**src/rtl/regfile_arbiter.sv**
```systemverilog
`timescale 1ns/1ps
// regfile_arbiter
// Round-robin arbiter/sequencer placing two requesters (A, B) in front of a
// single-ported 8 x 8 register file. Each accepted request runs a fixed
// four-state sequence IDLE -> ISSUE -> CAPT -> DONE. The register file
// therefore never sees wr and rd together. The result is returned on the
// winning requester's own response strobe.
//
// Ports
//   clk, reset               clock, synchronous active-high reset
//   req_/we_/addr_/wdata_a|b request channel per requester
//   gnt_a|b                  one-cycle grant (request fields captured)
//   rsp_valid_a|b            one-cycle response strobe
//   rdata, rsp_err           response payload, held until the next capture
//   rf_din, rf_addr, rf_wr, rf_rd   command to the register file
//   rf_dout, rf_error        registered result from the register file
module regfile_arbiter #(
  parameter int DATA_W = 8,
  parameter int ADDR_W = 3
) (
  input  logic              clk,
  input  logic              reset,
  input  logic              req_a,
  input  logic              we_a,
  input  logic [ADDR_W-1:0] addr_a,
  input  logic [DATA_W-1:0] wdata_a,
  input  logic              req_b,
  input  logic              we_b,
  input  logic [ADDR_W-1:0] addr_b,
  input  logic [DATA_W-1:0] wdata_b,
  output logic              gnt_a,
  output logic              gnt_b,
  output logic              rsp_valid_a,
  output logic              rsp_valid_b,
  output logic [DATA_W-1:0] rdata,
  output logic              rsp_err,
  output logic [DATA_W-1:0] rf_din,
  output logic [ADDR_W-1:0] rf_addr,
  output logic              rf_wr,
  output logic              rf_rd,
  input  logic [DATA_W-1:0] rf_dout,
  input  logic              rf_error
);

  typedef enum logic [1:0] {IDLE, ISSUE, CAPT, DONE} state_t;

  // Requester encoding used for last/owner
  localparam logic SEL_A = 1'b0;
  localparam logic SEL_B = 1'b1;

  state_t              state;
  logic                last;
  logic                owner;
  logic                cmd_we;
  logic [ADDR_W-1:0]   cmd_addr;
  logic [DATA_W-1:0]   cmd_wdata;

  logic                win_valid;
  logic                win;
  logic                win_we;
  logic [ADDR_W-1:0]   win_addr;
  logic [DATA_W-1:0]   win_wdata;

  // Winner selection. Under contention, the requester that did not win last time gets the grant.
  // This is consumed only in IDLE, and only into registers, so no
  // combinational path reaches an output.
  always_comb begin
    win_valid = req_a | req_b;
    win       = SEL_A;
    if (req_a && req_b) begin
      win = ~last;
    end else if (req_b) begin
      win = SEL_B;
    end
    win_we    = (win == SEL_B) ? we_b    : we_a;
    win_addr  = (win == SEL_B) ? addr_b  : addr_a;
    win_wdata = (win == SEL_B) ? wdata_b : wdata_a;
  end

  // The command registers drive the register file address/data directly;
  // they only change when a new request is accepted.
  assign rf_addr = cmd_addr;
  assign rf_din  = cmd_wdata;

  always_ff @(posedge clk) begin
    if (reset) begin
      state       <= IDLE;
      last        <= SEL_B;
      owner       <= SEL_A;
      cmd_we      <= 1'b0;
      cmd_addr    <= '0;
      cmd_wdata   <= '0;
      gnt_a       <= 1'b0;
      gnt_b       <= 1'b0;
      rsp_valid_a <= 1'b0;
      rsp_valid_b <= 1'b0;
      rdata       <= '0;
      rsp_err     <= 1'b0;
      rf_wr       <= 1'b0;
      rf_rd       <= 1'b0;
    end else begin
      // Strobes are single-cycle by default
      gnt_a       <= 1'b0;
      gnt_b       <= 1'b0;
      rsp_valid_a <= 1'b0;
      rsp_valid_b <= 1'b0;
      rf_wr       <= 1'b0;
      rf_rd       <= 1'b0;

      case (state)
        IDLE: begin
          if (win_valid) begin
            owner     <= win;
            last      <= win;
            cmd_we    <= win_we;
            cmd_addr  <= win_addr;
            cmd_wdata <= win_wdata;
            // Outputs for the ISSUE cycle are set up here so that they are registered.
            gnt_a     <= (win == SEL_A);
            gnt_b     <= (win == SEL_B);
            rf_wr     <= win_we;
            rf_rd     <= ~win_we;
            state     <= ISSUE;
          end
        end
        ISSUE: begin
          state <= CAPT;
        end
        CAPT: begin
          // The register file's registered result for the ISSUE command is present now.
          rdata       <= cmd_we ? '0 : rf_dout;
          rsp_err     <= rf_error;
          rsp_valid_a <= (owner == SEL_A);
          rsp_valid_b <= (owner == SEL_B);
          state       <= DONE;
        end
        DONE: begin
          state <= IDLE;
        end
        default: begin
          state <= IDLE;
        end
      endcase
    end
  end

endmodule

```
**config.mk**
```make
export PLATFORM = ihp-sg13g2
export DESIGN_NAME = regfile_arbiter
export DESIGN_NICKNAME = d
export VERILOG_FILES = /design/src/rtl/regfile_arbiter.sv
export SDC_FILE = /design/constraint.sdc
export NUM_CORES = 1
export LEC_CHECK = 0
export BUFFER_PORTS_ARGS = -buffer_cell sg13g2_buf_2
export CAP_MARGIN = 20
export CORE_UTILIZATION = 54
export DETAILED_ROUTE_END_ITERATION = 6
export GPL_ROUTABILITY_DRIVEN = 1
export GPL_TIMING_DRIVEN = 0
export PLACE_DENSITY = 0.86
export SYNTH_ARGS = -nofsm -noshare
export SYNTH_HDL_FRONTEND = slang
export SYNTH_SLANG_ARGS = --single-unit
```
**constraint.sdc**
```tcl
create_clock -name clk -period 2.17 [get_ports clk]
set_input_delay 0.434 -clock clk [delete_from_list [all_inputs] [get_ports clk]]
set_output_delay 0.434 -clock clk [all_outputs]
set_load 0.05 [all_outputs]
```
---- Yosys cells after proc, flatten, opt, wreduce, memory -nomap -nowiden ----
Index checks and enable logic that the tools add are counted.
cells by class
  equality and inequality tests ........... 4
  muxes and demuxes ....................... 8
  bitwise gates (word level) .............. 8
  reductions and logical operators ........ 5
operator list
  kind                  number
  $mux W8               2
  $pmux W2 S4           1
  $not A1 Y1            7
  $eq A2 B2 Y1 const B  2
  $mux W1               3
  $mux W3               1
  $reduce_or A3 Y1      1
  $eq A2 B1 Y1 const B  1
  $logic_not A2 Y1      1
  $mux W2               1
  $ne A2 B2 Y1 const B  1
  $reduce_and A2 Y1     1
  $reduce_or A2 Y1      1
  $logic_and A1 B1 Y1   1
  $or A1 B1 Y1          1
word-level totals
  register bits ........................... 31
  bits of input ports ..................... 37
  output and inout port bits .............. 26
  logic and storage cells ................. 39

---- Longest topological paths before layout ----
Gate-level depths: netlist of run 1.
  depth after elaboration ................. 4
  gate-level depth with buffers ........... 5

---- Least setup slack after synthesis of run 1 ----
No wires, ideal clock.
  kind .................................... input-to-reg
  start ................................... input port req_b
  end ..................................... register cmd_we
  library setup time ...................... 0.139 ns
  arrival ................................. 0.853 ns
  data required time ...................... 2.031 ns
  setup slack ............................. 1.178 ns
  stages on the path ...................... 5
  path buffers ............................ 2
  cells stage by stage .................... buf_16 nor2_2 nand2b_2 buf_8 a221oi_1
between the ends
  longest elaborated chain between the ends .. 3
ends and longest elaborated chain
  what                                                   RTL line  RTL
  from (decl)                                            27        input logic req_b,
  $mux W1 / $logic_and A1 B1 Y1 (equally long branches)  72, 70
  $mux W1                                                70        if (req_a && req_b) begin
  $mux W1                                                75        win_we = (win == SEL_B) ? we_b : we_a;
  to (signal assigned)                                   115       cmd_we <= win_we;
  to (decl)                                              54        logic cmd_we;
Parallel ways exist; a longest one is shown, timed or not.
A chain may end at the register's enable or synchronous reset.

---- Worst setup path after layout of run 1 ----
  start ................................... input port req_b
  end ..................................... register cmd_addr[0] (netlist: rf_addr[0])
between the ends
  longest elaborated chain between the ends .. 3
ends and longest elaborated chain
  what                                                   RTL line  RTL
  $mux W1 / $logic_and A1 B1 Y1 (equally long branches)  72, 70
  $mux W1                                                70
  $mux W3                                                76        win_addr = (win == SEL_B) ? addr_b : addr_a;
  to (signal assigned)                                   116       cmd_addr <= win_addr;
  to (decl)                                              55        logic [ADDR_W-1:0] cmd_addr;
Parallel ways exist; a longest one is shown, timed or not.

==> impl_metrics.tcl, run 1 <==
set metrics [dict create \
    status "complete, no violations" \
    p_int_uw 1079 \
    seqPwrFrac 0.611 \
    worst_pin_slew_ns 0.1848 \
    clock_latency_ns 0.22 \
    ys_ff_latch 31 \
    vias 1523 \
    cts.htree.levels 3 \
    ys_seq_area_frac 0.5189 \
    avgSynthCellArea_um2 17.74 \
    period_share 0.5833 \
    finalWirelength_um 6449 \
    cp-end-kind "register" \
    antenna_found_initial 0 \
    crit_required_ns 2.25 \
    slew_violations 0 \
    hold_class "register to register" \
    cts_sinks 31 \
    antenna_cells 0 \
    firstDrtPassIters 4 \
    fmax_mhz 790.1 \
    core_area_um2 5240 \
    clk_path_buf_depth 2 \
    synthDistinctLibCells 27 \
    synth_top_cell_by_area "dfrbpq_1" \
    overflow 0 \
    arrival_ns 1.35 \
    period_needed_ns 1.266 \
    switchingPower_uw 300.3 \
    skew_ns 0.003423 \
    netlist_top_cells_area "dfrbpq_1 (52%), a221oi_1 (12%), o21ai_1 (4.3%)" \
    hpwlAfterDp_um 5350 \
    crit_fanout 8 \
    io_pins 63 \
    ant_nets 0 \
    power_density_nw_per_um2 350.7 \
    setup_tns_ns 0 \
    crit_path_start_kind "primary input" \
    hold_violations 0 \
    taps 0 \
    syn_to_final_growth_pct 34.41 \
    fillers 247 \
    die_h_um 108.6 \
    synth.top_cell.area_share 0.5189 \
    die_w_um 108.6 \
    power_leakage_uw 0.1062 \
    postCtsSetupBuffers 0 \
    syn-instance-count 165 \
    yosysMostFrequentCell "dfrbpq_1" \
    grt_setup_unrepaired "no" \
    drtIter0Drc 80 \
    cts_buffers 9 \
    via_per_inst 5.439 \
    hold_ws_ns 0.2837 \
    postCtsHoldBufs 0 \
    synthFlopType "dfrbpq_1" \
    netlist_area_um2 2927 \
    cts_tree "built" \
    initial_core_util 0.5585 \
    io_buffers 60 \
    cts.repair.resized 0 \
    p_sw_frac 0.2177 \
    ir_drop_v 0.003041 \
    drcViolationCount 0 \
    clock_power_share 0.204 \
    synthTopCellsByCount "dfrbpq_1 (31), a221oi_1 (25), inv_1 (15)" \
    grt_pass1_wl_um 10480 \
    layout.nets 318 \
    multi_input_area_um2 1067 \
    floorplan.die_area_um2 11800 \
    setup_violations 0 \
    row_count 19 \
    grt_usage 0.08061 \
    detail_route.wl_per_cell_um 23.03 \
    clock-root-buffer "buf_4" \
    slew_headroom 0.9263 \
    cts.clk_slew.worst_paths_ns 0.04 \
    drive_above_1_share 0.3071 \
    yosys_warnings 1 \
    drv_fanout 0 \
    grt_pass1_vias 1556 \
    crit_type "primary input to register" \
    final-seq-area_um2 1519 \
    globalplace.congestion 0.5411 \
    max_cap_viol_count 0 \
    grt_max_degree 9 \
    combPwrFrac 0.185 \
]
[state kept, by name, summed over array words and instances, names as in the netlist]
register	cells
gnt_a	1
rf_addr	3
rf_rd	1
rdata	8
gnt_b	1
rf_din	8
owner	1
rsp_valid_b	1
rf_wr	1
last	1
cmd_we	1
rsp_err	1
state	2
rsp_valid_a	1
[metrics by stage]
stage / cell area [um^2] / cells / util / setup WS (ns) / total power (uW)
2_1_floorplan: 3144 / 195 / - / 1.178 / 1019
3_3_place_gp: 3689 / 255 / 0.7039 / 0.9879 / 1091
3_5_place_dp: 3798 / 270 / 0.7247 / 0.6946 / 1106
4_1_cts: 3934 / 280 / 0.7507 / 0.9204 / 1386
5_1_grt: 3934 / 280 / 0.7507 / 0.8390 / 1440
6_report: 3934 / 280 / 0.7507 / 0.9043 / 1379
[critical path: stages]
cell and delay (ns):
buf_16 0.05, buf_1 0.17, inv_2 0.12, buf_8 0.10, buf_1 0.15, a221oi_1 0.21
a221oi_1 0.11
[area by class of cell]
class                      instances  area share
clock inverter                     1    0.001384
multi-input combinational        103      0.2712
timing repair buffer              75      0.1661
buffer                            14     0.06227
sequential                        31      0.3861
clock buffer                       9     0.03321
inverter                          16     0.02260
tie                               31     0.05720
[power groups by stage]
| stage | clock (uW) | sequential (uW) | combinational, uW |
|---|---|---|---|
| CTS | 288 | 844 | 254 |
| global placement | 0 | 850 | 241 |
| detailed placement | 0 | 852 | 254 |
| floorplan | 0 | 908 | 110 |
| finish | 281 | 843 | 255 |
| global route | 317 | 847 | 276 |
[path summary, 6_finish.rpt]
| path | start | endpoint | slack [ns] | cells after the start |
|---|---|---|---|---|
| setup / recovery | req_b | rf_addr[0] | 0.90 | 7 |
| hold / removal | owner | rsp_valid_a | 0.28 | 1 |
| setup reg to reg | state[0] | rf_addr[2] | 1.05 | 6 |
| hold reg to reg | owner | rsp_valid_a | 0.28 | 1 |
[kinds of logic (layout without fill, tap and decap cells)]
logic type             count (synthesis)  count (layout)  synth area share
flip-flops                            31              31            0.5189
buffers and inverters                 30             115            0.1141
other                                  1              31          0.002480
AND/OR/NAND/NOR                       51              51            0.1569
AO/OA/AOI/OAI                         52              52            0.2077
[metal layers]
metal | vias to the layer above | global-route usage | wire length [um]
Metal5 | - | 0 | 0
Metal4 | 0 | 0 | 118
Metal3 | 30 | 0.1205 | 2792
Metal2 | 675 | 0.2146 | 3538
Metal1 | 818 | - | -
[layout by cell type (no fill, tap or decap), drive strengths merged]
cell type   n
nor2b       3
nor3        1
or3         1
nor4        1
dfrbpq     31
or2         1
nand2      14
a221oi     25
o21ai      14
a21oi      13
buf        98
tiehi      31
nand2b      2
inv        17
and3        1
and2       13
nor2        5
nand3       9
(Power assumes the default switching activity.)
==> run 2: changes to the inputs <==
Settings changed: CORE_UTILIZATION 54 to 51, PLACE_DENSITY 0.86 to 0.82.
Clock period 2.17 ns to 1.33 ns, I/O delays scaled along.
==> run 2 against run 1 <==
Compared with the run above:
- sequential cell count unchanged
- count of clock-buffer cells in the layout did not move
- sequential power up 64%
- core utilization fell by 2.4 points
- die area grew 4.0%
- worst setup slack lost 0.67 ns
- global-route usage down 0.099 points
- sequential share of layout area is the same
- non-clock buffer count unchanged
- critical path depth shrank 1
- final cell count did not move
- largest cell class unchanged
- largest power group unchanged
==> impl_metrics.tcl, run 2 (same netlist as run 1, synthesis figures left out) <==
set metrics [dict create \
    status "complete, no violations" \
    taps 0 \
    hpwlAfterDp_um 5314 \
    cts_sinks 31 \
    switchingPower_uw 495.4 \
    slew_headroom 0.9210 \
    drcViolationCount 0 \
    ant_nets 0 \
    drive_above_1_share 0.3071 \
    wl_metal2_um 3576 \
    worst_pin_slew_ns 0.1980 \
    detail_route.wl_per_cell_um 23.22 \
    arrival_ns 1.17 \
    syn_to_final_growth_pct 34.41 \
    clock-root-buffer "buf_4" \
    rr_endpoint "rf_addr[2]" \
    grt_pass1_vias 1575 \
    io_pins 63 \
    drtIter0Drc 124 \
    cts.repair.resized 0 \
    skew_ns 0.003228 \
    floorplan.die_area_um2 12270 \
    combPwrFrac 0.184 \
    io_buffers 60 \
    cp_top_family "buffers and inverters" \
    crit_top_cell "a221oi_1" \
    mostFrequentLayoutCells "buf_2 (61), dfrbpq_1 (31), tiehi (31), a221oi_1 (25), buf_1 (19)" \
    grt_max_degree 9 \
    overflow 0 \
    cp.depth 6 \
    die_h_um 110.8 \
    layout.nets 318 \
    drv_fanout 0 \
    critPathBufInv 3 \
    post-route-cell-area_um2 3934 \
    hold_class "primary input to register" \
    power_leakage_uw 0.1109 \
    fmax_mhz 915.6 \
    die_w_um 110.8 \
    p_int_uw 1760 \
    antenna_cells 0 \
    setup_violations 0 \
    globalplace.congestion 0.5742 \
    crit_type "register to register" \
    cts.clk_slew.worst_paths_ns 0.04 \
    postCtsSetupBuffers 0 \
    grt_pass1_wl_um 10360 \
    clock_latency_ns 0.22 \
    core_area_um2 5412 \
    slew_violations 0 \
    dpl_cell_area_um2 3798 \
    initial_core_util 0.5407 \
    p_sw_frac 0.2196 \
    cts_buffers 9 \
    period_share 0.8212 \
    startpoint "state[0]" \
    setup_tns_ns 0 \
    clk_path_buf_depth 2 \
    via_per_inst 5.343 \
    postCtsHoldBufs 0 \
    firstDrtPassIters 4 \
    cts_tree "built" \
    power_density_nw_per_um2 573.5 \
    ir_drop_v 0.005648 \
    hold_violations 0 \
    metal3_wirelength_um 2705 \
    final_common_cell "buf_2" \
    cp-end-kind "register" \
    grt_usage 0.07962 \
    cpPeakStageDelay_ns 0.26 \
    timing.rr.start "state[0]" \
    cts.htree.levels 3 \
    cp_slowest_cell "dfrbpq_1" \
    period_needed_ns 1.092 \
    max_cap_viol_count 0 \
    crit_fanout 8 \
    crit_path_start_kind "register" \
    vias 1496 \
    finalWirelength_um 6501 \
    row_count 19 \
    crit_required_ns 1.41 \
    antenna_found_initial 0 \
    wl_metal4_um 219 \
    crit_chain "or2_1, buf_4, buf_8, buf_1, a221oi_1, a221oi_1" \
    cp-endpoint "rf_addr[2]" \
    seqPwrFrac 0.610 \
    grt_setup_unrepaired "no" \
    clock_power_share 0.206 \
    reg2regPathDepth 6 \
    r2r_slack_ns 0.24 \
]
run 2: cell counts in the layout (fill, tap and decap cells not counted):
Identical to the previous run, type by type.
run 2: area by class of cell:
cell class                 count  area [um^2]
clock inverter                 1        5.443
sequential                    31         1519
buffer                        14        244.9
timing repair buffer          75        653.2
clock buffer                   9        130.6
tie                           31        225.0
multi-input combinational    103         1067
inverter                      16        88.91
fill                         283         1479
run 2: stage by stage:
step           utilization  cells  setup WS (ns)  hold slack (ns)  power [uW]
2_1_floorplan            -    195         0.5064           0.2532        1662
3_3_place_gp        0.6815    255         0.3205           0.2749        1780
3_5_place_dp        0.7016    270        0.01810           0.2821        1803
4_1_cts             0.7268    280         0.2252           0.1910        2262
5_1_grt             0.7268    280         0.1159           0.1695        2349
6_report            0.7268    280         0.2378           0.1950        2256
run 2: metal layers:
| metal | vias to the layer above | track usage | share of wire |
|---|---|---|---|
| Metal1 | 816 | - | - |
| Metal2 | 643 | 0.2163 | 0.55 |
| Metal3 | 37 | 0.1153 | 0.42 |
| Metal4 | 0 | 0 | 0.034 |
| Metal5 | - | 0 | 0 |
run 2: how the worst min path moves through the flow:
| stage | startpoint | to | slack, ns | cells past startpoint |
|---|---|---|---|---|
| CTS | we_a | rf_rd | 0.19 | 2 |
| detailed placement | rdata[0] | rdata[0] | 0.28 | 2 |
| floorplan | owner | rsp_valid_a | 0.25 | 1 |
| finish | we_a | rf_rd | 0.19 | 2 |
| global placement | owner | rsp_valid_a | 0.27 | 1 |
| global route | we_a | rf_rd | 0.17 | 2 |
run 2: power groups by stage:
stage          sequential, uW  combinational [uW]  clock [uW]
2_1_floorplan            1480                 180           0
3_3_place_gp             1390                 393           0
3_5_place_dp             1390                 413           0
4_1_cts                  1380                 414         471
5_1_grt                  1380                 450         517
6_report                 1380                 414         465
